$ cat src/rtl/pcpu_pkg.sv
// pcpu_pkg -- shared definitions for the pcpu control path.
//
// Contents:
//   - instruction-register field positions
//   - opcode constants
//   - sequencer state encoding
//   - default ALU mode codes used by the control path
//   - reg_onehot(): register index to one-hot write enable
package pcpu_pkg;

  // Instruction register field positions
  localparam int OP_LSB   = 0;   // op   = IR[3:0]
  localparam int FUNC_LSB = 4;   // func = IR[7:4]
  localparam int RD_LSB   = 8;   // rd   = IR[10:8]
  localparam int RS_LSB   = 11;  // rs   = IR[13:11]
  localparam int C_BIT    = 14;  // c    = IR[14]
  localparam int IMM_LSB  = 16;  // imm  = IR[31:16]; IR[15] is reserved

  // Opcodes; 4'h9..4'hF are illegal
  localparam logic [3:0] OP_NOP    = 4'h0;
  localparam logic [3:0] OP_ALU_RR = 4'h1;
  localparam logic [3:0] OP_ALU_RI = 4'h2;
  localparam logic [3:0] OP_LDI    = 4'h3;
  localparam logic [3:0] OP_LD     = 4'h4;
  localparam logic [3:0] OP_ST     = 4'h5;
  localparam logic [3:0] OP_JMP    = 4'h6;
  localparam logic [3:0] OP_JCC    = 4'h7;
  localparam logic [3:0] OP_HALT   = 4'h8;

  // Default ALU mode codes
  localparam logic [3:0] ALU_ADD_DEF    = 4'h0;
  localparam logic [3:0] ALU_PASS_R_DEF = 4'hF;

  // Sequencer states
  typedef enum logic [2:0] {
    ST_BOOT  = 3'd0,
    ST_FETCH = 3'd1,
    ST_EXEC  = 3'd2,
    ST_MEM   = 3'd3,
    ST_HALT  = 3'd4
  } state_e;

  function automatic logic [7:0] reg_onehot(input logic [2:0] idx);
    return 8'(1) << idx;
  endfunction

endpackage

$ cat src/rtl/cpu_decode.sv
// cpu_decode -- combinational control decode for the pcpu sequencer.
//
// Maps the sequencer state, the latched instruction fields and the
// data-memory handshake status onto every datapath control line.
//
// Ports:
//   state           in   3  current sequencer state (pcpu_pkg::state_e)
//   ir              in  15  latched IR[14:0] (op, func, rd, rs, c)
//   flags_q         in   8  ALU flags latched by the last ALU instruction
//   mem_ack         in   1  data access complete
//   mem_timeout     in   1  last permitted MEM cycle without ack
//   instr_req       out  1  fetch request
//   mem_req/mem_we  out  1  data access request / write
//   pc_inc/pc_ie    out  1  PC increment / PC load from ALU bus
//   reg_in_mux_ctl  out  1  1 = memory data to register file
//   alu_r_mux_ctl   out  1  1 = immediate to ALU right operand
//   alu_cin         out  1  ALU carry-in
//   alu_mode        out  4  ALU operation
//   reg_l_ctl       out  4  left register select
//   reg_r_ctl       out  4  right register select
//   gp_reg_ie       out  8  one-hot register write enable
module cpu_decode
  import pcpu_pkg::*;
#(
  parameter logic [3:0] ALU_ADD    = ALU_ADD_DEF,
  parameter logic [3:0] ALU_PASS_R = ALU_PASS_R_DEF,
  parameter int         CARRY_BIT  = 0
) (
  input  logic [2:0]  state,
  input  logic [14:0] ir,
  input  logic [7:0]  flags_q,
  input  logic        mem_ack,
  input  logic        mem_timeout,
  output logic        instr_req,
  output logic        mem_req,
  output logic        mem_we,
  output logic        pc_inc,
  output logic        pc_ie,
  output logic        reg_in_mux_ctl,
  output logic        alu_r_mux_ctl,
  output logic        alu_cin,
  output logic [3:0]  alu_mode,
  output logic [3:0]  reg_l_ctl,
  output logic [3:0]  reg_r_ctl,
  output logic [7:0]  gp_reg_ie
);

  logic [3:0] op;
  logic [3:0] func;
  logic [2:0] rd;
  logic [2:0] rs;
  logic       c;
  logic       is_ld;
  logic       is_st;
  logic       mem_phase;
  logic       jcc_taken;
  logic       carry_in;

  assign op   = ir[OP_LSB   +: 4];
  assign func = ir[FUNC_LSB +: 4];
  assign rd   = ir[RD_LSB   +: 3];
  assign rs   = ir[RS_LSB   +: 3];
  assign c    = ir[C_BIT];

  assign is_ld = (op == OP_LD);
  assign is_st = (op == OP_ST);

  // The address computation and bus request are identical in EXEC and
  // every MEM cycle, so the datapath sees stable controls for the whole
  // access.
  assign mem_phase = ((state == ST_EXEC) && (is_ld || is_st)) || (state == ST_MEM);

  // c inverts the sense of the selected flag.
  assign jcc_taken = flags_q[func[2:0]] ^ c;
  assign carry_in  = c & flags_q[CARRY_BIT];

  always_comb begin
    instr_req      = 1'b0;
    mem_req        = 1'b0;
    mem_we         = 1'b0;
    pc_inc         = 1'b0;
    pc_ie          = 1'b0;
    reg_in_mux_ctl = 1'b0;
    alu_r_mux_ctl  = 1'b0;
    alu_cin        = 1'b0;
    alu_mode       = 4'h0;
    reg_l_ctl      = 4'h0;
    reg_r_ctl      = 4'h0;
    gp_reg_ie      = 8'h00;

    case (state)
      ST_FETCH: instr_req = 1'b1;

      ST_EXEC: begin
        case (op)
          OP_NOP: pc_inc = 1'b1;
          OP_ALU_RR: begin
            alu_mode  = func;
            reg_l_ctl = {1'b0, rd};
            reg_r_ctl = {1'b0, rs};
            alu_cin   = carry_in;
            gp_reg_ie = reg_onehot(rd);
            pc_inc    = 1'b1;
          end
          OP_ALU_RI: begin
            alu_mode      = func;
            reg_l_ctl     = {1'b0, rs};
            alu_r_mux_ctl = 1'b1;
            alu_cin       = carry_in;
            gp_reg_ie     = reg_onehot(rd);
            pc_inc        = 1'b1;
          end
          OP_LDI: begin
            alu_mode      = ALU_PASS_R;
            alu_r_mux_ctl = 1'b1;
            gp_reg_ie     = reg_onehot(rd);
            pc_inc        = 1'b1;
          end
          OP_LD, OP_ST: ;  // handled by the address-phase block below
          OP_JMP: begin
            alu_mode      = ALU_ADD;
            alu_r_mux_ctl = 1'b1;
            reg_l_ctl     = {1'b0, rs};
            pc_ie         = 1'b1;
          end
          OP_JCC: begin
            alu_mode      = ALU_ADD;
            alu_r_mux_ctl = 1'b1;
            reg_l_ctl     = {1'b0, rs};
            pc_ie         = jcc_taken;
            pc_inc        = !jcc_taken;
          end
          OP_HALT: ;
          default: pc_inc = 1'b1;  // illegal opcode behaves as NOP
        endcase
      end

      ST_MEM: begin
        // Ack wins over a coincident timeout; a timed-out access skips the
        // register write but still advances the PC.
        if (mem_ack) begin
          pc_inc = 1'b1;
          if (is_ld) begin
            gp_reg_ie      = reg_onehot(rd);
            reg_in_mux_ctl = 1'b1;
          end
        end else if (mem_timeout) begin
          pc_inc = 1'b1;
        end
      end

      default: ;  // BOOT and HALT drive nothing
    endcase

    if (mem_phase) begin
      alu_mode      = ALU_ADD;
      alu_r_mux_ctl = 1'b1;
      reg_l_ctl     = {1'b0, rs};
      reg_r_ctl     = is_st ? {1'b0, rd} : 4'h0;
      mem_req       = 1'b1;
      mem_we        = is_st;
    end
  end

endmodule

$ cat src/rtl/cpu_control.sv
// cpu_control -- multi-cycle sequencer for the 16-bit pcpu datapath.
//
// Fetches a 32-bit instruction over a req/ack port, latches it, and
// drives all datapath controls through cpu_decode. Holds the sequencer
// state, the instruction register, the ALU flag latch, the data-memory
// wait counter and the sticky status bits.
//
// Ports:
//   clk             in   1  clock, rising edge
//   rst             in   1  asynchronous active-low reset
//   instr_req       out  1  fetch request at current PC
//   instr_ack       in   1  instruction valid this cycle
//   instr           in  32  instruction word
//   alu_flags       in   8  combinational ALU flags
//   mem_req/mem_we  out  1  data access request / write
//   mem_ack         in   1  data access complete
//   pc_inc/pc_ie    out  1  PC +1 / PC load from ALU bus
//   reg_in_mux_ctl  out  1  1 = memory data to register file
//   alu_r_mux_ctl   out  1  1 = immediate to ALU right operand
//   alu_cin         out  1  ALU carry-in
//   alu_mode        out  4  ALU operation
//   reg_l_ctl       out  4  left register select
//   reg_r_ctl       out  4  right register select
//   gp_reg_ie       out  8  one-hot register write enable
//   imm             out 16  latched IR[31:16]
//   halted          out  1  sticky: HALT executed
//   err_illegal     out  1  sticky: illegal opcode executed
//   err_bus         out  1  sticky: data access timed out
module cpu_control
  import pcpu_pkg::*;
#(
  parameter logic [3:0] ALU_ADD     = ALU_ADD_DEF,
  parameter logic [3:0] ALU_PASS_R  = ALU_PASS_R_DEF,
  parameter int         CARRY_BIT   = 0,
  parameter int         MEM_TIMEOUT = 15
) (
  input  logic        clk,
  input  logic        rst,
  output logic        instr_req,
  input  logic        instr_ack,
  input  logic [31:0] instr,
  input  logic [7:0]  alu_flags,
  output logic        mem_req,
  output logic        mem_we,
  input  logic        mem_ack,
  output logic        pc_inc,
  output logic        pc_ie,
  output logic        reg_in_mux_ctl,
  output logic        alu_r_mux_ctl,
  output logic        alu_cin,
  output logic [3:0]  alu_mode,
  output logic [3:0]  reg_l_ctl,
  output logic [3:0]  reg_r_ctl,
  output logic [7:0]  gp_reg_ie,
  output logic [15:0] imm,
  output logic        halted,
  output logic        err_illegal,
  output logic        err_bus
);

  state_e      state_q;
  logic [31:0] ir_q;
  logic [7:0]  flags_q;
  logic [7:0]  wait_cnt_q;
  logic        halted_q;
  logic        err_illegal_q;
  logic        err_bus_q;
  logic [3:0]  op;
  logic        mem_timeout;
  logic        unused_ir_rsvd;

  assign op             = ir_q[OP_LSB +: 4];
  assign unused_ir_rsvd = ir_q[15];

  // wait_cnt_q counts MEM cycles already spent, so the MEM_TIMEOUT-th
  // MEM cycle is the last one that can still accept an ack.
  assign mem_timeout = (state_q == ST_MEM) && (wait_cnt_q == 8'(MEM_TIMEOUT - 1));

  assign imm         = ir_q[IMM_LSB +: 16];
  assign halted      = halted_q;
  assign err_illegal = err_illegal_q;
  assign err_bus     = err_bus_q;

  always_ff @(posedge clk or negedge rst) begin
    if (!rst) begin
      state_q       <= ST_BOOT;
      ir_q          <= '0;
      flags_q       <= '0;
      wait_cnt_q    <= '0;
      halted_q      <= 1'b0;
      err_illegal_q <= 1'b0;
      err_bus_q     <= 1'b0;
    end else begin
      case (state_q)
        ST_BOOT: state_q <= ST_FETCH;

        ST_FETCH: begin
          if (instr_ack) begin
            ir_q    <= instr;
            state_q <= ST_EXEC;
          end
        end

        ST_EXEC: begin
          state_q <= ST_FETCH;
          case (op)
            OP_ALU_RR, OP_ALU_RI: flags_q <= alu_flags;
            OP_LD, OP_ST: begin
              wait_cnt_q <= '0;
              state_q    <= ST_MEM;
            end
            OP_HALT: begin
              halted_q <= 1'b1;
              state_q  <= ST_HALT;
            end
            OP_NOP, OP_LDI, OP_JMP, OP_JCC: ;
            default: err_illegal_q <= 1'b1;
          endcase
        end

        ST_MEM: begin
          if (mem_ack) begin
            state_q <= ST_FETCH;
          end else if (mem_timeout) begin
            err_bus_q <= 1'b1;
            state_q   <= ST_FETCH;
          end else begin
            wait_cnt_q <= wait_cnt_q + 8'd1;
          end
        end

        ST_HALT: ;  // only reset leaves HALT

        default: state_q <= ST_BOOT;
      endcase
    end
  end

  cpu_decode #(
    .ALU_ADD    (ALU_ADD),
    .ALU_PASS_R (ALU_PASS_R),
    .CARRY_BIT  (CARRY_BIT)
  ) u_decode (
    .state          (state_q),
    .ir             (ir_q[14:0]),
    .flags_q        (flags_q),
    .mem_ack        (mem_ack),
    .mem_timeout    (mem_timeout),
    .instr_req      (instr_req),
    .mem_req        (mem_req),
    .mem_we         (mem_we),
    .pc_inc         (pc_inc),
    .pc_ie          (pc_ie),
    .reg_in_mux_ctl (reg_in_mux_ctl),
    .alu_r_mux_ctl  (alu_r_mux_ctl),
    .alu_cin        (alu_cin),
    .alu_mode       (alu_mode),
    .reg_l_ctl      (reg_l_ctl),
    .reg_r_ctl      (reg_r_ctl),
    .gp_reg_ie      (gp_reg_ie)
  );

endmodule

$ cat config.mk
export PLATFORM = asap7
export DESIGN_NAME = cpu_control
export DESIGN_NICKNAME = d
export VERILOG_FILES = /design/src/rtl/pcpu_pkg.sv /design/src/rtl/cpu_decode.sv /design/src/rtl/cpu_control.sv
export SDC_FILE = /design/constraint.sdc
export NUM_CORES = 1
export LEC_CHECK = 0
export ABC_AREA = 0
export BUFFER_PORTS_ARGS = -buffer_cell BUFx2_ASAP7_75t_R
export CAP_MARGIN = 30
export CORE_UTILIZATION = 40
export CORNER = BC
export DETAILED_ROUTE_END_ITERATION = 10
export SETUP_SLACK_MARGIN = 40.0
export SYNTH_ARGS = -nofsm -noshare
export SYNTH_HDL_FRONTEND = slang
export SYNTH_SLANG_ARGS = --single-unit
$ cat constraint.sdc
# times in ps, capacitances in fF
create_clock -name clk -period 430 [get_ports clk]
set_input_delay 129 -clock clk [delete_from_list [all_inputs] [get_ports clk]]
set_output_delay 129 -clock clk [all_outputs]
set_load 0.5 [all_outputs]
$ cat asap7_excerpts/config.mk
# From asap7/config.mk (excerpt)
# The design's config.mk overrides what is set with ?=.
export DONT_USE_CELLS          = *x1p*_ASAP7* *xp*_ASAP7*
export DONT_USE_CELLS          += SDF* ICG*
export PLACE_DENSITY ?= 0.60
export MIN_ROUTING_LAYER       ?= M2
export MIN_CLK_ROUTING_LAYER   ?= M4
export MAX_ROUTING_LAYER       ?= M7
$ cat asap7_excerpts/tech.lef
# From asap7/lef/asap7_tech_1x_201209.lef (excerpt)
LAYER M1
  TYPE ROUTING ;
  DIRECTION VERTICAL ;
  PITCH 0.036 ;
  WIDTH 0.018 ;
END M1
LAYER M2
  TYPE ROUTING ;
  DIRECTION HORIZONTAL ;
  WIDTH 0.018 ;
  PITCH 0.045 0.036 ;
END M2
LAYER M3
  TYPE ROUTING ;
  DIRECTION VERTICAL ;
  PITCH 0.036 ;
  WIDTH 0.018 ;
END M3
LAYER M4
  TYPE ROUTING ;
  DIRECTION HORIZONTAL ;
  PITCH 0.048 ;
  WIDTH 0.024 ;
END M4
LAYER M5
  TYPE ROUTING ;
  DIRECTION VERTICAL ;
  PITCH 0.048 ;
  WIDTH 0.024 ;
END M5
LAYER M6
  TYPE ROUTING ;
  DIRECTION HORIZONTAL ;
  PITCH 0.064 ;
  WIDTH 0.032 ;
END M6
LAYER M7
  TYPE ROUTING ;
  DIRECTION VERTICAL ;
  PITCH 0.064 ;
  WIDTH 0.032 ;
  TYPE ROUTING ;
  DIRECTION VERTICAL ;
END M7
# From asap7/lef/asap7sc7p5t_28_R_1x_220121a.lef (excerpt)
SITE asap7sc7p5t
  CLASS CORE ;
  SIZE 0.054 BY 0.270 ;
END asap7sc7p5t
$ cat asap7_excerpts/setRC.tcl
# From asap7/setRC.tcl (excerpt)
# kohm/um and fF/um, for estimates until the routed wires are extracted.
set_layer_rc -layer M2 -resistance 4.62311E-02 -capacitance 1.84542E-01
set_layer_rc -layer M3 -resistance 3.63251E-02 -capacitance 1.53955E-01
set_layer_rc -layer M4 -resistance 2.03083E-02 -capacitance 1.89434E-01
set_layer_rc -layer M5 -resistance 1.93005E-02 -capacitance 1.71593E-01
set_layer_rc -layer M6 -resistance 1.18619E-02 -capacitance 1.76146E-01
set_layer_rc -layer M7 -resistance 1.25311E-02 -capacitance 1.47030E-01
set_wire_rc -signal -resistance 3.23151E-02 -capacitance 1.73323E-01
set_wire_rc -clock -resistance 5.13971E-02 -capacitance 1.44549E-01
$ cat asap7_excerpts/cells.lib
/* Parts of the Liberty data used for synthesis and timing (excerpt, values as in the source).
   Cells: for some kinds of gate, the type with the most instances after synthesis of run 1. It also
   covers part of the worst setup path after layout of run 1. Some of that path's arcs have their
   delay table, with only the index points near the path's slews and loads. Where several tables fit
   an arc's edges, the slowest sets its delay; tables that set no delay on this path are left out.
   Units and nominal conditions, the same in each file, are given once. Other cells, attributes and
   tables are omitted. */
/* asap7/lib/NLDM/asap7sc7p5t_AO_RVT_FF_nldm_211120.lib.gz */
library (asap7sc7p5t_AO_RVT_FF_nldm_211120) {
  delay_model : table_lookup;
  capacitive_load_unit (1,ff);
  leakage_power_unit : "1pW";
  time_unit : "1ps";
  voltage_unit : "1V";
  nom_temperature : 0;
  nom_voltage : 0.77;
  operating_conditions (PVT_0P77V_0C) {
    process : 1;
    temperature : 0;
    voltage : 0.77;
  }
  lu_table_template (delay_template_7x7_x1) {
    variable_1 : input_net_transition;
    variable_2 : total_output_net_capacitance;
  }
  cell (AO21x1_ASAP7_75t_R) {
    area : 0.08748;
    leakage_power () {
      value : 82.0151;
    }
    pin (Y) {
      direction : output;
      function : "(A1 * A2) + (B)";
      timing () {
        related_pin : "B";
        timing_sense : positive_unate;
        timing_type : combinational;
        when : "(!A1 * A2)";
        cell_rise (delay_template_7x7_x1) {
          index_1 ("10, 20, 40");
          index_2 ("1.44, 2.88, 5.76");
          values ( \
            "13.9384, 17.8686, 25.4949", \
            "16.1035, 20.0729, 27.7224", \
            "18.9545, 22.9151, 30.5959" \
          );
        }
      }
    }
    pin (A1) {
      direction : input;
      capacitance : 0.620008;
      rise_capacitance : 0.620008;
      fall_capacitance : 0.611597;
    }
    pin (A2) {
      direction : input;
      capacitance : 0.634173;
      rise_capacitance : 0.634173;
      fall_capacitance : 0.634001;
    }
    pin (B) {
      direction : input;
      capacitance : 0.634463;
      rise_capacitance : 0.626818;
      fall_capacitance : 0.634463;
    }
  }
}
/* asap7/lib/NLDM/asap7sc7p5t_INVBUF_RVT_FF_nldm_220122.lib.gz */
library (asap7sc7p5t_INVBUF_RVT_FF_nldm_211120) {
  lu_table_template (delay_template_7x7_x1) {
    variable_1 : input_net_transition;
    variable_2 : total_output_net_capacitance;
  }
  cell (BUFx12f_ASAP7_75t_R) {
    area : 0.26244;
    pin (Y) {
      direction : output;
      function : "A";
      timing () {
        related_pin : "A";
        timing_sense : positive_unate;
        timing_type : combinational;
        cell_rise (delay_template_7x7_x1) {
          index_1 ("5, 10");
          index_2 ("5.76, 11.52");
          values ( \
            "11.7695, 13.6289", \
            "13.2901, 15.1454" \
          );
        }
      }
    }
    pin (A) {
      direction : input;
      capacitance : 2.60175;
      rise_capacitance : 2.60175;
      fall_capacitance : 2.59691;
    }
  }
  cell (BUFx3_ASAP7_75t_R) {
    area : 0.08748;
    pin (Y) {
      direction : output;
      function : "A";
      timing () {
        related_pin : "A";
        timing_sense : positive_unate;
        timing_type : combinational;
        cell_rise (delay_template_7x7_x1) {
          index_1 ("10, 20");
          index_2 ("1.44, 2.88");
          values ( \
            "13.1278, 14.7776", \
            "15.8255, 17.495" \
          );
        }
      }
    }
    pin (A) {
      direction : input;
      capacitance : 0.693513;
      rise_capacitance : 0.693366;
      fall_capacitance : 0.693513;
    }
  }
  cell (INVx1_ASAP7_75t_R) {
    area : 0.04374;
    leakage_power () {
      value : 32.6162;
    }
    pin (Y) {
      direction : output;
      function : "!A";
    }
    pin (A) {
      direction : input;
      capacitance : 0.683716;
      rise_capacitance : 0.683678;
      fall_capacitance : 0.683716;
    }
  }
}
/* asap7/lib/NLDM/asap7sc7p5t_SIMPLE_RVT_FF_nldm_211120.lib.gz */
library (asap7sc7p5t_SIMPLE_RVT_FF_nldm_250407) {
  lu_table_template (delay_template_7x7) {
    variable_1 : input_net_transition;
    variable_2 : total_output_net_capacitance;
  }
  cell (AND4x1_ASAP7_75t_R) {
    area : 0.10206;
    pin (Y) {
      direction : output;
      function : "(A * B * C * D)";
      timing () {
        related_pin : "D";
        timing_sense : positive_unate;
        timing_type : combinational;
        cell_rise (delay_template_7x7) {
          index_1 ("5, 10, 20");
          index_2 ("0.72, 1.44, 2.88, 5.76");
          values ( \
            "21.5407, 24.4278, 29.2699, 37.665", \
            "22.1376, 25.022, 29.858, 38.2563", \
            "23.1777, 26.0617, 30.894, 39.2961" \
          );
        }
      }
    }
    pin (A) {
      direction : input;
      capacitance : 0.65759;
      rise_capacitance : 0.656388;
      fall_capacitance : 0.65759;
    }
    pin (B) {
      direction : input;
      capacitance : 0.613859;
      rise_capacitance : 0.613859;
      fall_capacitance : 0.603316;
    }
    pin (C) {
      direction : input;
      capacitance : 0.612111;
      rise_capacitance : 0.612111;
      fall_capacitance : 0.600632;
    }
    pin (D) {
      direction : input;
      capacitance : 0.630056;
      rise_capacitance : 0.630056;
      fall_capacitance : 0.617848;
    }
  }
  cell (NOR2x1_ASAP7_75t_R) {
    area : 0.08748;
    cell_leakage_power : 45.8729;
    leakage_power () {
      value : 45.8729;
    }
    pin (Y) {
      direction : output;
      function : "(!A * !B)";
    }
    pin (A) {
      direction : input;
      capacitance : 1.08944;
      rise_capacitance : 1.05275;
      fall_capacitance : 1.08944;
    }
    pin (B) {
      direction : input;
      capacitance : 1.10419;
      rise_capacitance : 1.10419;
      fall_capacitance : 1.10223;
    }
  }
}
/* asap7/lib/NLDM/asap7sc7p5t_SEQ_RVT_FF_nldm_220123.lib */
library (asap7sc7p5t_SEQ_RVT_FF_nldm_220123) {
  cell (DFFASRHQNx1_ASAP7_75t_R) {
    area : 0.37908;
    leakage_power () {
      value : 190.671;
    }
    pin (QN) {
      direction : output;
      function : "IQN";
    }
    pin (CLK) {
      direction : input;
      capacitance : 0.503152;
      rise_capacitance : 0.503152;
      fall_capacitance : 0.502958;
    }
    pin (D) {
      direction : input;
      capacitance : 0.623429;
      rise_capacitance : 0.623429;
      fall_capacitance : 0.620511;
    }
    pin (RESETN) {
      direction : input;
      capacitance : 0.802909;
      rise_capacitance : 0.802909;
      fall_capacitance : 0.800303;
    }
    pin (SETN) {
      direction : input;
      capacitance : 1.16446;
      rise_capacitance : 1.16211;
      fall_capacitance : 1.16446;
    }
    ff (IQN,IQNN) {
      clear : "!SETN";
      clocked_on : "CLK";
      next_state : "!D";
      preset : "!RESETN";
    }
  }
}
# Cells and area after synthesis of run 1, for the excerpt's cell types
synth_cell_usage:
  columns: ["lib_cell", "count", "total_area_um2"]
  rows:
  - ["DFFASRHQNx1", 53, 20.091]
  - ["AO21x1", 44, 3.849]
  - ["NOR2x1", 38, 3.324]
  - ["INVx1", 35, 1.531]
  - ["AND4x1", 7, 0.714]
  - ["BUFx3", 1, 0.087]
  - ["types not in the excerpt (24)", 140, 13.516]
  - ["all cells", 318, 43.113]

# Slew, load and delay along the final worst setup path of run 1
# With extracted wires. A load is pins plus wire; the timer also models wire resistance, so a delay can differ from the table's value at that load.
layout_launch:
  path_kind: "input to output"
  port_arrival_ps: 129.0
layout_arcs:
  columns: ["lib_cell", "pins", "edges", "wire_delay_in_ps", "in_slew_ps", "load_fF", "cell_delay_ps"]
  rows:
  - ["BUFx12f", "A->Y", "rise->rise", 0.2, 0.7, 1.53, 9.1]
  - ["AND4x1", "D->Y", "rise->rise", 0.2, 4.5, 1.84, 25.6]
  - ["AND4x1", "C->Y", "rise->rise", 0.2, 17.5, 1.41, 25.8]
  - ["AO21x1", "B->Y", "rise->rise", 0.1, 15.5, 1.71, 15.8]
  - ["AND2x2", "B->Y", "rise->rise", 0.3, 14.0, 2.87, 19.4]
  - ["AND4x1", "D->Y", "rise->rise", 0.2, 12.9, 0.92, 23.2]
  - ["BUFx3", "A->Y", "rise->rise", 0.1, 12.3, 0.77, 13.0]
layout_capture:
  arrival_ps: 262.1
  t_required_ps: 301.0
  path_slack_ps: 38.9

==> impl_metrics.sql, run 1 <==
INSERT INTO impl_metrics (metric_group, metric, value, unit) VALUES
('run_status', 'status', 'completed', ''),
('drt', 'post-route-drc-count', '0', ''),
('floorplanning', 'floorplan_die_area', '153.3', 'µm²'),
('setup_path', 'critical_path_buf_inv_count', '2', ''),
('finish', 'drive_above_1_share', '34.08', '%'),
('synthesis', 'synth_compound_gate_area_share', '18.03', '%'),
('finish', 'final_cell_mix', 'BUFx2_ASAP7_75t_R (87), DFFASRHQNx1_ASAP7_75t_R (53), TIEHIx1_ASAP7_75t_R (53)', ''),
('drt', 'drt_wl_total', '844', 'µm'),
('setup_path', 'cp_max_fo', '4', ''),
('setup_path', 'cpLargestDelayFamily', 'simple AND/OR/NAND/NOR gates', ''),
('finish', 'nets', '489', ''),
('clock_network', 'cts_made_buffers', '5', ''),
('setup_path', 'worst_ep_arrival_time', '262', 'ps'),
('drt', 'detailroute.via_count', '3091', ''),
('power', 'power.density_cell_area', '18470', 'mW/mm²'),
('setup_path', 'path_cells', 'BUFx12f -> AND4x1 -> AND4x1 -> AO21x1 -> AND2x2 -> AND4x1 -> BUFx3', ''),
('finish', 'syn_to_final_growth', '25.16', '%'),
('setup_path', 'worst_setup_path_start_kind', 'input port', ''),
('synthesis', 'flop_and_latch_count_out_of_synthesis', '53', ''),
('power', 'net-switching-power', '379.5', 'µW'),
('finish', 'fill_cells', '623', ''),
('global_routing', 'grt_first_pass_wirelength', '1337', 'µm'),
('drt', 'ant_nets', '0', ''),
('floorplanning', 'initial_utilization', '40.74', '%'),
('global_routing', 'm2_resource_use_gr', '15.09', '%'),
('setup_path', 'path_class', 'input port to output port', ''),
('power', 'sw_frac_of_total', '38.08', '%'),
('setup_path', 'cp_data_required_time', '301', 'ps'),
('global_routing', 'overflow', '0', ''),
('placed_design', 'total_cell_area_at_the_placement_stage', '51.57', 'µm²'),
('global_routing', 'global_route.usage.m4', '3.158', '%'),
('synthesis', 'synthSimpleGateAreaFrac', '23.71', '%'),
('clock_network', 'cts_root_buf', 'BUFx2_ASAP7_75t_R', ''),
('min_path', 'hold_path_class', 'register to register', ''),
('setup_path', 'cp_slowest_cell', 'AND4x1_ASAP7_75t_R', ''),
('sta', 'final_hold_viol_count', '0', ''),
('synthesis', 'share_of_flip_flops_with_an_asynchronous_set_or_reset_after_synthesis', '100.0', '%'),
('sta', 'fin_worst_skew', '4.101', 'ps'),
('placed_design', 'hpwl_after_dpl', '637', 'µm'),
('global_routing', 'grt_use_m3', '12.31', '%'),
('setup_path', 'slowest_delay', '26', 'ps'),
('drt', 'dr.first_iter.drc_count', '69', ''),
('clock_network', 'clkSinkCount', '53', ''),
('synthesis', 'synth.yosys.seq_area_share', '46.60', '%'),
('synthesis', 'postSynthCellCount', '318', ''),
('sta', 'final.period_utilization', '90.96', '%'),
('sta', 'clock.fmax', '2557', 'MHz'),
('floorplanning', 'pin_count', '91', ''),
('power', 'leakage', '25.74', 'nW'),
('finish', 'layout_commonest_cell', 'BUFx2_ASAP7_75t_R', ''),
('power', 'pwr-share-seq', '39.8', '%'),
('power', 'internal-power', '617.0', 'µW'),
('placed_design', 'place_congestion', '0.5280', ''),
('synthesis', 'synth_top_flop_cell', 'DFFASRHQNx1_ASAP7_75t_R', ''),
('synthesis', 'dominant_combinational_cell_family_by_area_after_synthesis', 'simple AND/OR/NAND/NOR gates', ''),
('sta', 'slew-limit-headroom', '44.62', '%'),
('power', 'power_frac_clock', '10.9', '%'),
('finish', 'postLayoutCellArea', '53.96', 'µm²'),
('synthesis', 'yosys_warnings', '1', ''),
('floorplanning', 'rows', '38', ''),
('power', 'worst_ir_drop_vdd', '6.554', 'mV'),
('clock_network', 'worst_skew_pair.late_latency', '42', 'ps'),
('synthesis', 'netlist-cell-type-count', '30', ''),
('synthesis', 'netlist_area', '43.11', 'µm²'),
('setup_path', 'crit_path_frequent_cell', 'AND4x1_ASAP7_75t_R', ''),
('synthesis', 'syn-mean-instance-area', '0.1356', 'µm²'),
('flow_run', 'cap_violations', '0', ''),
('clock_network', 'tritoncts_clock_tree', 'built', ''),
('global_routing', 'grt_most_used_layer', 'M2', ''),
('floorplanning', 'die_y', '12.38', 'µm'),
('global_routing', 'track_usage', '6.687', '%');
[registers in the layout, summed over array words and instances (netlist names)]
name / count
ir_q: 31
flags_q: 8
wait_cnt_q: 8
state_q: 3
err_bus: 1
err_illegal: 1
halted: 1
[metrics by stage]
step / std cells / total power [mW] / hold WS [ps] / setup slack (ps) / util [%]
after floorplan: 371 / 0.8054 / 35.67 / 68.71 / -
after global placement: 502 / 0.8643 / 37.13 / 32.92 / 48.73
after detailed placement: 502 / 0.8676 / 37.83 / 30.57 / 48.73
after CTS: 513 / 0.9799 / 38.39 / 36.49 / 50.07
after global routing: 522 / 1.039 / 39.36 / 34.63 / 50.99
final: 522 / 0.9965 / 38.20 / 38.86 / 50.99
[power by group through the flow]
stage	Sequential [mW]	Combinational (mW)	Clock [mW]
after floorplan	0.373	0.432	0
after global placement	0.413	0.451	0
after detailed placement	0.413	0.454	0
after CTS	0.404	0.466	0.110
after global routing	0.404	0.519	0.116
final	0.396	0.492	0.108
[repair_timing]
action,4_1_cts,5_1_grt
pin swaps,2,2
endpoints found under the setup margin,10,10
setup buffers,3,9
resized for setup,8,3
hold buffers,0,0
[path summary, 6_finish.rpt]
path / cells after the start / to / start / slack, ps
min in group asynchronous: 1 / wait_cnt_q[1] / rst / 117
worst max-delay path: 7 / gp_reg_ie[2] / mem_ack / 39
worst max register to register: 7 / wait_cnt_q[7] / state_q[1] / 186
worst min register to register: 1 / err_bus / err_bus / 38
worst min-delay path: 1 / err_bus / err_bus / 38
max in group asynchronous: 1 / ir_q[12] / rst / 275
[synth_stat cells, types with 2 or more instances]
cell type | instances | area [µm²]
OR2x2_ASAP7_75t_R | 2 | 0.1750
AND2x2_ASAP7_75t_R | 10 | 0.8748
NAND2x1_ASAP7_75t_R | 19 | 1.662
OR5x1_ASAP7_75t_R | 4 | 0.4666
OA21x2_ASAP7_75t_R | 13 | 1.327
OA31x2_ASAP7_75t_R | 2 | 0.4374
BUFx2_ASAP7_75t_R | 30 | 2.187
INVx2_ASAP7_75t_R | 3 | 0.1750
XOR2x2_ASAP7_75t_R | 3 | 0.4811
AO21x1_ASAP7_75t_R | 44 | 3.849
OAI21x1_ASAP7_75t_R | 7 | 0.8165
DFFASRHQNx1_ASAP7_75t_R | 53 | 20.09
OR4x1_ASAP7_75t_R | 5 | 0.5103
OA211x2_ASAP7_75t_R | 4 | 0.4666
OR3x1_ASAP7_75t_R | 7 | 0.6124
BUFx4f_ASAP7_75t_R | 2 | 0.2333
OAI22x1_ASAP7_75t_R | 6 | 0.8748
AND3x1_ASAP7_75t_R | 15 | 1.312
AND4x1_ASAP7_75t_R | 7 | 0.7144
NOR2x1_ASAP7_75t_R | 38 | 3.324
INVx1_ASAP7_75t_R | 35 | 1.531
[worst register-to-register path, stage delays in order, from the launching register on]
cell and delay (ps):
DFFASRHQNx1_ASAP7_75t_R 62, INVx2_ASAP7_75t_R 18, AND4x1_ASAP7_75t_R 18, BUFx3_ASAP7_75t_R 15, OR4x2_ASAP7_75t_R 40, OR5x1_ASAP7_75t_R 40
XOR2x2_ASAP7_75t_R 28, AND2x4_ASAP7_75t_R 13
[logic make-up (layout without fill, tap and decap cells)]
logic type                after synthesis  after routing
buffers and inverters                  73            148
xor gates and xnor gates                3              3
AOI/OAI and AO/OA                      76             76
other                                   2             55
DFF                                    53             53
and+or+nand+nor                       111            111
[per-layer routing]
metal  up-vias  share of wire, %  wire (µm)
M1        1226                 -          -
M2        1648                39        330
M3         167                44        373
M4          50                10         87
M5           0               6.2         52
M6           0                 0          0
M7           -                 0          0
[area by class of cell]
cell class / instances / area, µm² / area share, %
inverter: 39 / 1.808 / 3.350
tie: 55 / 2.406 / 4.458
multi-input combinational: 190 / 18.59 / 34.45
tap: 76 / 2.216 / 4.107
clock buffer: 8 / 0.9040 / 1.675
timing repair buffer: 101 / 7.946 / 14.73
sequential: 53 / 20.09 / 37.23
(Power assumes the default switching activity.)
==> run 2, diff against run 1 <==
SETUP_SLACK_MARGIN = 2.0   (was 40.0)
==> impl_metrics.sql, run 2 (same netlist as run 1, synthesis figures left out) <==
INSERT INTO impl_metrics (metric_group, metric, value, unit) VALUES
('finish', 'final_cell_mix', 'BUFx2_ASAP7_75t_R (93), DFFASRHQNx1_ASAP7_75t_R (53), TIEHIx1_ASAP7_75t_R (53)', ''),
('placed_design', 'place_inst', '502', ''),
('drt', 'wl_m4', '83', 'µm'),
('sta', 'post-route-min-period', '398.8', 'ps'),
('sta', 'fin_ws', '31.15', 'ps'),
('setup_path', 'cpLargestDelayFamily', 'simple AND/OR/NAND/NOR gates', ''),
('drt', 'route.detailed.vias_per_inst', '5.927', ''),
('drt', 'detailroute.via_count', '3023', ''),
('placed_design', 'dp_worst_setup_slack', '30.57', 'ps'),
('drt', 'dr.first_iter.drc_count', '68', ''),
('drt', 'detail_route.wl_per_cell', '1.631', 'µm'),
('finish', 'flip_flop_count_of_the_largest_register_all_copies_and_words_added', '31', ''),
('sta', 'fin_worst_skew', '3.782', 'ps'),
('finish', 'biggestRegsByFlops', 'ir_q: 31 flops, flags_q: 8 flops, wait_cnt_q: 8 flops', ''),
('placed_design', 'place_congestion', '0.5280', ''),
('sta', 'number_of_pins_exceeding_their_max_slew_limit_in_the_final_report', '0', ''),
('clock_network', 'cts_repair_resize_count', '0', ''),
('flow_run', 'cap_violations', '0', ''),
('setup_path', 'path_class', 'input port to output port', ''),
('drt', 'routed-wl-m3', '367', 'µm'),
('setup_path', 'critical_path_buf_inv_count', '2', ''),
('power', 'leakage', '24.20', 'nW'),
('finish', 'syn_to_final_growth', '21.71', '%'),
('power', 'power.density_cell_area', '18420', 'mW/mm²'),
('sta', 'rsz0062_at_grt', 'false', ''),
('finish', 'layout_commonest_cell', 'BUFx2_ASAP7_75t_R', ''),
('placed_design', 'hpwl_after_dpl', '637', 'µm'),
('clock_network', 'clk_pin_slew', '32', 'ps'),
('global_routing', 'grt_first_pass_wirelength', '1328', 'µm'),
('clock_network', 'cts_made_buffers', '5', ''),
('clock_network', 'cts_root_buf', 'BUFx2_ASAP7_75t_R', ''),
('clock_network', 'clkSinkCount', '53', ''),
('drt', 'ant_nets', '0', ''),
('drt', 'drt-pass1-iter-count', '3', ''),
('finish', 'drive_above_1_share', '31.80', '%'),
('floorplanning', 'die_width', '12.38', 'µm'),
('global_routing', 'first_global_vias', '2874', ''),
('sta', 'total_of_endpoints_with_negative_setup_slack_in_the_final_report', '0', ''),
('sta', 'final_hold_viol_count', '0', ''),
('sta', 'clock.fmax', '2507', 'MHz'),
('floorplanning', 'initial_utilization', '40.74', '%'),
('run_status', 'status', 'completed', ''),
('finish', 'post_layout_nonfiller_instances', '510', ''),
('setup_path', 'crit_path_end_kind', 'output port', ''),
('global_routing', 'grt_max_degree', '54', ''),
('floorplanning', 'floorplan_die_area', '153.3', 'µm²'),
('floorplanning', 'pin_count', '91', ''),
('drt', 'post-route-drc-count', '0', ''),
('setup_path', 'cp_slowest_cell', 'AND4x1_ASAP7_75t_R', ''),
('finish', 'diodes', '0', ''),
('setup_path', 'worst_setup_path_start_kind', 'input port', ''),
('setup_path', 'r2r_setup_slack', '181', 'ps'),
('floorplanning', 'placeableCoreArea', '105.8', 'µm²'),
('power', 'worst_ir_drop_vdd', '6.307', 'mV'),
('clock_network', 'ctsHoldBuffers', '0', ''),
('drt', 'route.layer.m2.wl', '330', 'µm'),
('clock_network', 'clock_tree.htree_level_count', '2', ''),
('clock_network', 'worst_skew_pair.late_latency', '42', 'ps'),
('placed_design', 'port_buffer_count', '87', ''),
('setup_path', 'cp_max_fo', '4', ''),
('sta', 'max_slew.worst_pin.slew', '179.6', 'ps'),
('sta', 'slew-limit-headroom', '43.86', '%'),
('finish', 'largest-register', 'ir_q', ''),
('min_path', 'hold_path_class', 'register to register', ''),
('global_routing', 'overflow', '0', ''),
('setup_path', 'slowest_delay', '28', 'ps'),
('setup_path', 'cp_data_required_time', '301', 'ps'),
('setup_path', 'path_cells', 'BUFx2 -> AND4x1 -> AND4x1 -> AO21x1 -> AND2x2 -> AND4x1 -> BUFx2', ''),
('finish', 'nets', '477', ''),
('setup_path', 'crit_path_frequent_cell', 'AND4x1_ASAP7_75t_R', ''),
('floorplanning', 'rows', '38', ''),
('sta', 'final.period_utilization', '92.76', '%'),
('clock_network', 'post-cts-setup-buffer-count', '0', ''),
('clock_network', 'cts_buffer_depth', '2', ''),
('setup_path', 'worst_ep_arrival_time', '270', 'ps'),
('global_routing', 'track_usage', '6.640', '%'),
('floorplanning', 'die_y', '12.38', 'µm'),
('clock_network', 'tritoncts_clock_tree', 'built', ''),
('drt', 'drt_wl_total', '832', 'µm'),
('sta', 'fin_setup_tns', '0', 'ps');
run 2: cell types whose count changed in the layout (fill, tap and decap cells not counted), sizes merged:
cell  previous run  this run
BUF            109        97
run 2: worst paths after layout:
check / start / endpoint / cells past startpoint
setup / recovery: mem_ack / gp_reg_ie[2] / 7
hold / removal: err_bus / err_bus / 1
setup reg to reg: state_q[0] / ir_q[26] / 5
hold reg to reg: err_bus / err_bus / 1
max in group asynchronous: rst / ir_q[12] / 1
min in group asynchronous: rst / wait_cnt_q[1] / 1
run 2: layer usage:
metal	global-route usage, %	part of all wire, %	up-vias
M7	0	0	-
M6	0	0	0
M5	2.586	6.1	0
M4	3.158	10	50
M3	12.09	44	173
M2	15.12	40	1598
M1	-	-	1202
run 2: final cells by class:
class | count | area (µm²)
Fill cell | 621 | 53.35
Sequential cell | 53 | 20.09
Multi-Input combinational cell | 190 | 18.47
Timing Repair Buffer | 89 | 6.576
Tie cell | 55 | 2.406
Tap cell | 76 | 2.216
Inverter | 39 | 1.808
Clock buffer | 8 | 0.9040
run 2: worst reg2reg max path, stage delays in order, from the launching register on:
cell and delay, ps:
DFFASRHQNx1_ASAP7_75t_R 61, INVx2_ASAP7_75t_R 23, AND3x1_ASAP7_75t_R 22, AND2x2_ASAP7_75t_R 58, BUFx6f_ASAP7_75t_R 45, AO21x1_ASAP7_75t_R 29
run 2: per-stage QoR:
stage | power, mW | util (%) | area, µm² | hold slack, ps
finish | 0.9668 | 49.59 | 52.47 | 38.07
global route | 1.009 | 49.59 | 52.47 | 39.15
CTS | 0.9737 | 49.59 | 52.47 | 38.22
detailed placement | 0.8676 | 48.73 | 51.57 | 37.83
global placement | 0.8643 | 48.73 | 51.57 | 37.13
floorplan | 0.8054 | - | 45.43 | 35.67
run 2: power by group:
part           switching (mW)  internal, mW  leakage (nW)
combinational           0.207         0.245          17.4
clock                  0.0573        0.0505         0.718
sequential              0.107         0.300          6.08
==> run 3, diff against run 2 <==
RECOVER_POWER = 50   (was default)
==> impl_metrics.sql, run 3 (same netlist as run 1, synthesis figures left out) <==
INSERT INTO impl_metrics (metric_group, metric, value, unit) VALUES
('clock_network', 'clkSinkCount', '53', ''),
('power', 'net-switching-power', '369.1', 'µW'),
('drt', 'routed-wl-m3', '366', 'µm'),
('clock_network', 'ctsHoldBuffers', '0', ''),
('floorplanning', 'rows', '38', ''),
('sta', 'hold_worst_slack', '38.09', 'ps'),
('setup_path', 'r2r_cells', '5', ''),
('sta', 'fin_setup_tns', '0', 'ps'),
('setup_path', 'cp_data_required_time', '301', 'ps'),
('setup_path', 'worst_setup_path_start_kind', 'register', ''),
('clock_network', 'cts_root_buf', 'BUFx2_ASAP7_75t_R', ''),
('power', 'post-layout-total-power', '963.6', 'µW'),
('sta', 'final.period_utilization', '93.63', '%'),
('sta', 'number_of_pins_exceeding_their_max_slew_limit_in_the_final_report', '0', ''),
('drt', 'route.detailed.vias_per_inst', '5.914', ''),
('setup_path', 'r2r-start', 'state_q[0]', ''),
('sta', 'final_hold_viol_count', '0', ''),
('power', 'power_frac_clock', '11.2', '%'),
('finish', 'final_cell_mix', 'BUFx2_ASAP7_75t_R (93), DFFASRHQNx1_ASAP7_75t_R (53), TIEHIx1_ASAP7_75t_R (53)', ''),
('drt', 'drt_wl_total', '832', 'µm'),
('global_routing', 'grt_max_degree', '54', ''),
('clock_network', 'cts_buffer_depth', '2', ''),
('finish', 'fill_cells', '625', ''),
('global_routing', 'grt_first_pass_wirelength', '1328', 'µm'),
('clock_network', 'clock_tree.htree_level_count', '2', ''),
('setup_path', 'worst_ep_arrival_time', '274', 'ps'),
('sta', 'max_slew.worst_pin.slew', '179.2', 'ps'),
('finish', 'diodes', '0', ''),
('clock_network', 'clk_pin_slew', '33', 'ps'),
('clock_network', 'post-cts-setup-buffer-count', '0', ''),
('floorplanning', 'initial_utilization', '40.74', '%'),
('floorplanning', 'die_y', '12.38', 'µm'),
('run_status', 'status', 'completed', ''),
('power', 'power.combinational.fraction', '46.6', '%'),
('clock_network', 'worst_skew_pair.late_latency', '42', 'ps'),
('setup_path', 'crit_path_end_kind', 'output port', ''),
('finish', 'largest-register', 'ir_q', ''),
('sta', 'slew-limit-headroom', '43.99', '%'),
('sta', 'post-route-min-period', '402.6', 'ps'),
('drt', 'post-route-drc-count', '0', ''),
('global_routing', 'overflow', '0', ''),
('global_routing', 'track_usage', '6.640', '%'),
('floorplanning', 'die_width', '12.38', 'µm'),
('power', 'pwr-share-seq', '42.2', '%'),
('finish', 'layout_commonest_cell', 'BUFx2_ASAP7_75t_R', ''),
('drt', 'uppermost_routed_layer', 'M5', ''),
('finish', 'postLayoutCellArea', '52.37', 'µm²'),
('floorplanning', 'placeableCoreArea', '105.8', 'µm²'),
('power', 'sw_frac_of_total', '38.30', '%'),
('clock_network', 'cts_repair_resize_count', '0', ''),
('power', 'leakage', '24.05', 'nW'),
('setup_path', 'critical_path_startpoint', 'state_q[0]', ''),
('sta', 'rsz0062_at_grt', 'false', ''),
('placed_design', 'place_congestion', '0.5280', ''),
('placed_design', 'hpwl_after_dpl', '637', 'µm'),
('global_routing', 'first_global_vias', '2874', ''),
('finish', 'biggestRegsByFlops', 'ir_q: 31 flops, flags_q: 8 flops, wait_cnt_q: 8 flops', ''),
('drt', 'detailroute.via_count', '3016', ''),
('drt', 'detail_route.wl_per_cell', '1.631', 'µm'),
('floorplanning', 'floorplan_die_area', '153.3', 'µm²'),
('finish', 'nets', '477', ''),
('finish', 'drive_above_1_share', '30.88', '%'),
('setup_path', 'worstSetupEndpoint', 'gp_reg_ie[2]', ''),
('power', 'internal-power', '594.4', 'µW'),
('placed_design', 'total_cell_area_at_the_placement_stage', '51.57', 'µm²'),
('setup_path', 'cp_max_fo', '8', ''),
('clock_network', 'cts_made_buffers', '5', ''),
('floorplanning', 'pin_count', '91', ''),
('setup_path', 'r2r_setup_slack', '174', 'ps'),
('flow_run', 'cap_violations', '0', ''),
('drt', 'drt-pass1-iter-count', '3', ''),
('drt', 'dr.first_iter.drc_count', '64', ''),
('sta', 'clock.fmax', '2484', 'MHz'),
('setup_path', 'path_class', 'register to output port', ''),
('min_path', 'hold_path_class', 'register to register', ''),
('setup_path', 'timing.rr.end', 'ir_q[26]', ''),
('power', 'power.density_cell_area', '18400', 'mW/mm²'),
('finish', 'syn_to_final_growth', '21.47', '%'),
('placed_design', 'port_buffer_count', '87', ''),
('sta', 'fin_worst_skew', '3.733', 'ps'),
('finish', 'flip_flop_count_of_the_largest_register_all_copies_and_words_added', '31', ''),
('power', 'worst_ir_drop_vdd', '6.219', 'mV'),
('clock_network', 'tritoncts_clock_tree', 'built', ''),
('sta', 'total_of_endpoints_with_negative_setup_slack_in_the_final_report', '0', ''),
('drt', 'route.layer.m2.wl', '328', 'µm'),
('finish', 'utilization', '49.49', '%'),
('drt', 'wl_m4', '85', 'µm'),
('drt', 'ant_nets', '0', '');
-- run 3: cell types whose count changed in the layout (fill, tap and decap cells not counted) --
cell and delta:
OR4x2_ASAP7_75t_R -1, NAND2x1_ASAP7_75t_R +1, NAND2x2_ASAP7_75t_R -1, INVx2_ASAP7_75t_R -2
OR4x1_ASAP7_75t_R +1, INVx1_ASAP7_75t_R +2
-- run 3: worst min path at each step --
| stage | from | depth (start not counted) | slack [ps] | to |
|---|---|---|---|---|
| final | err_bus | 1 | 38 | err_bus |
| after global routing | err_bus | 1 | 39 | err_bus |
| after CTS | err_bus | 1 | 38 | err_bus |
| after detailed placement | err_bus | 1 | 38 | err_bus |
| after global placement | err_bus | 1 | 37 | err_bus |
| after floorplan | err_bus | 1 | 36 | err_bus |
-- run 3: power groups by stage --
stage               clock, mW  combinational (mW)  sequential (mW)
floorplan                   0               0.432            0.373
finish                  0.108               0.449            0.406
CTS                     0.110               0.455            0.408
detailed placement          0               0.454            0.413
global route            0.115               0.475            0.415
global placement            0               0.451            0.413
-- run 3: critical path: stages, from the launching register on --
cell and delay, ps:
DFFASRHQNx1_ASAP7_75t_R 59, INVx1_ASAP7_75t_R 28, OR4x1_ASAP7_75t_R 40, NOR2x1_ASAP7_75t_R 25
AO21x1_ASAP7_75t_R 22, AND2x2_ASAP7_75t_R 19, AND4x1_ASAP7_75t_R 23, BUFx2_ASAP7_75t_R 14
-- run 3: area by class of cell --
type,count,area [µm²],area share [%]
clock buffer,8,0.9040,1.726
multi-input combinational,190,18.40,35.13
tap,76,2.216,4.232
inverter,39,1.779,3.396
sequential,53,20.09,38.36
timing repair buffer,89,6.576,12.56
tie,55,2.406,4.594
-- run 3: metrics by stage --
step	std cells	worst slack [ps]
floorplan	371	68.71
global placement	502	32.92
detailed placement	502	30.57
CTS	510	30.32
global route	510	14.54
finish	510	27.39
-- run 3: per-layer routing --
layer | up-vias | GRT usage (%)
M1 | 1202 | -
M2 | 1599 | 15.12
M3 | 165 | 12.09
M4 | 50 | 3.158
M5 | 0 | 2.586
M6 | 0 | 0
M7 | - | 0
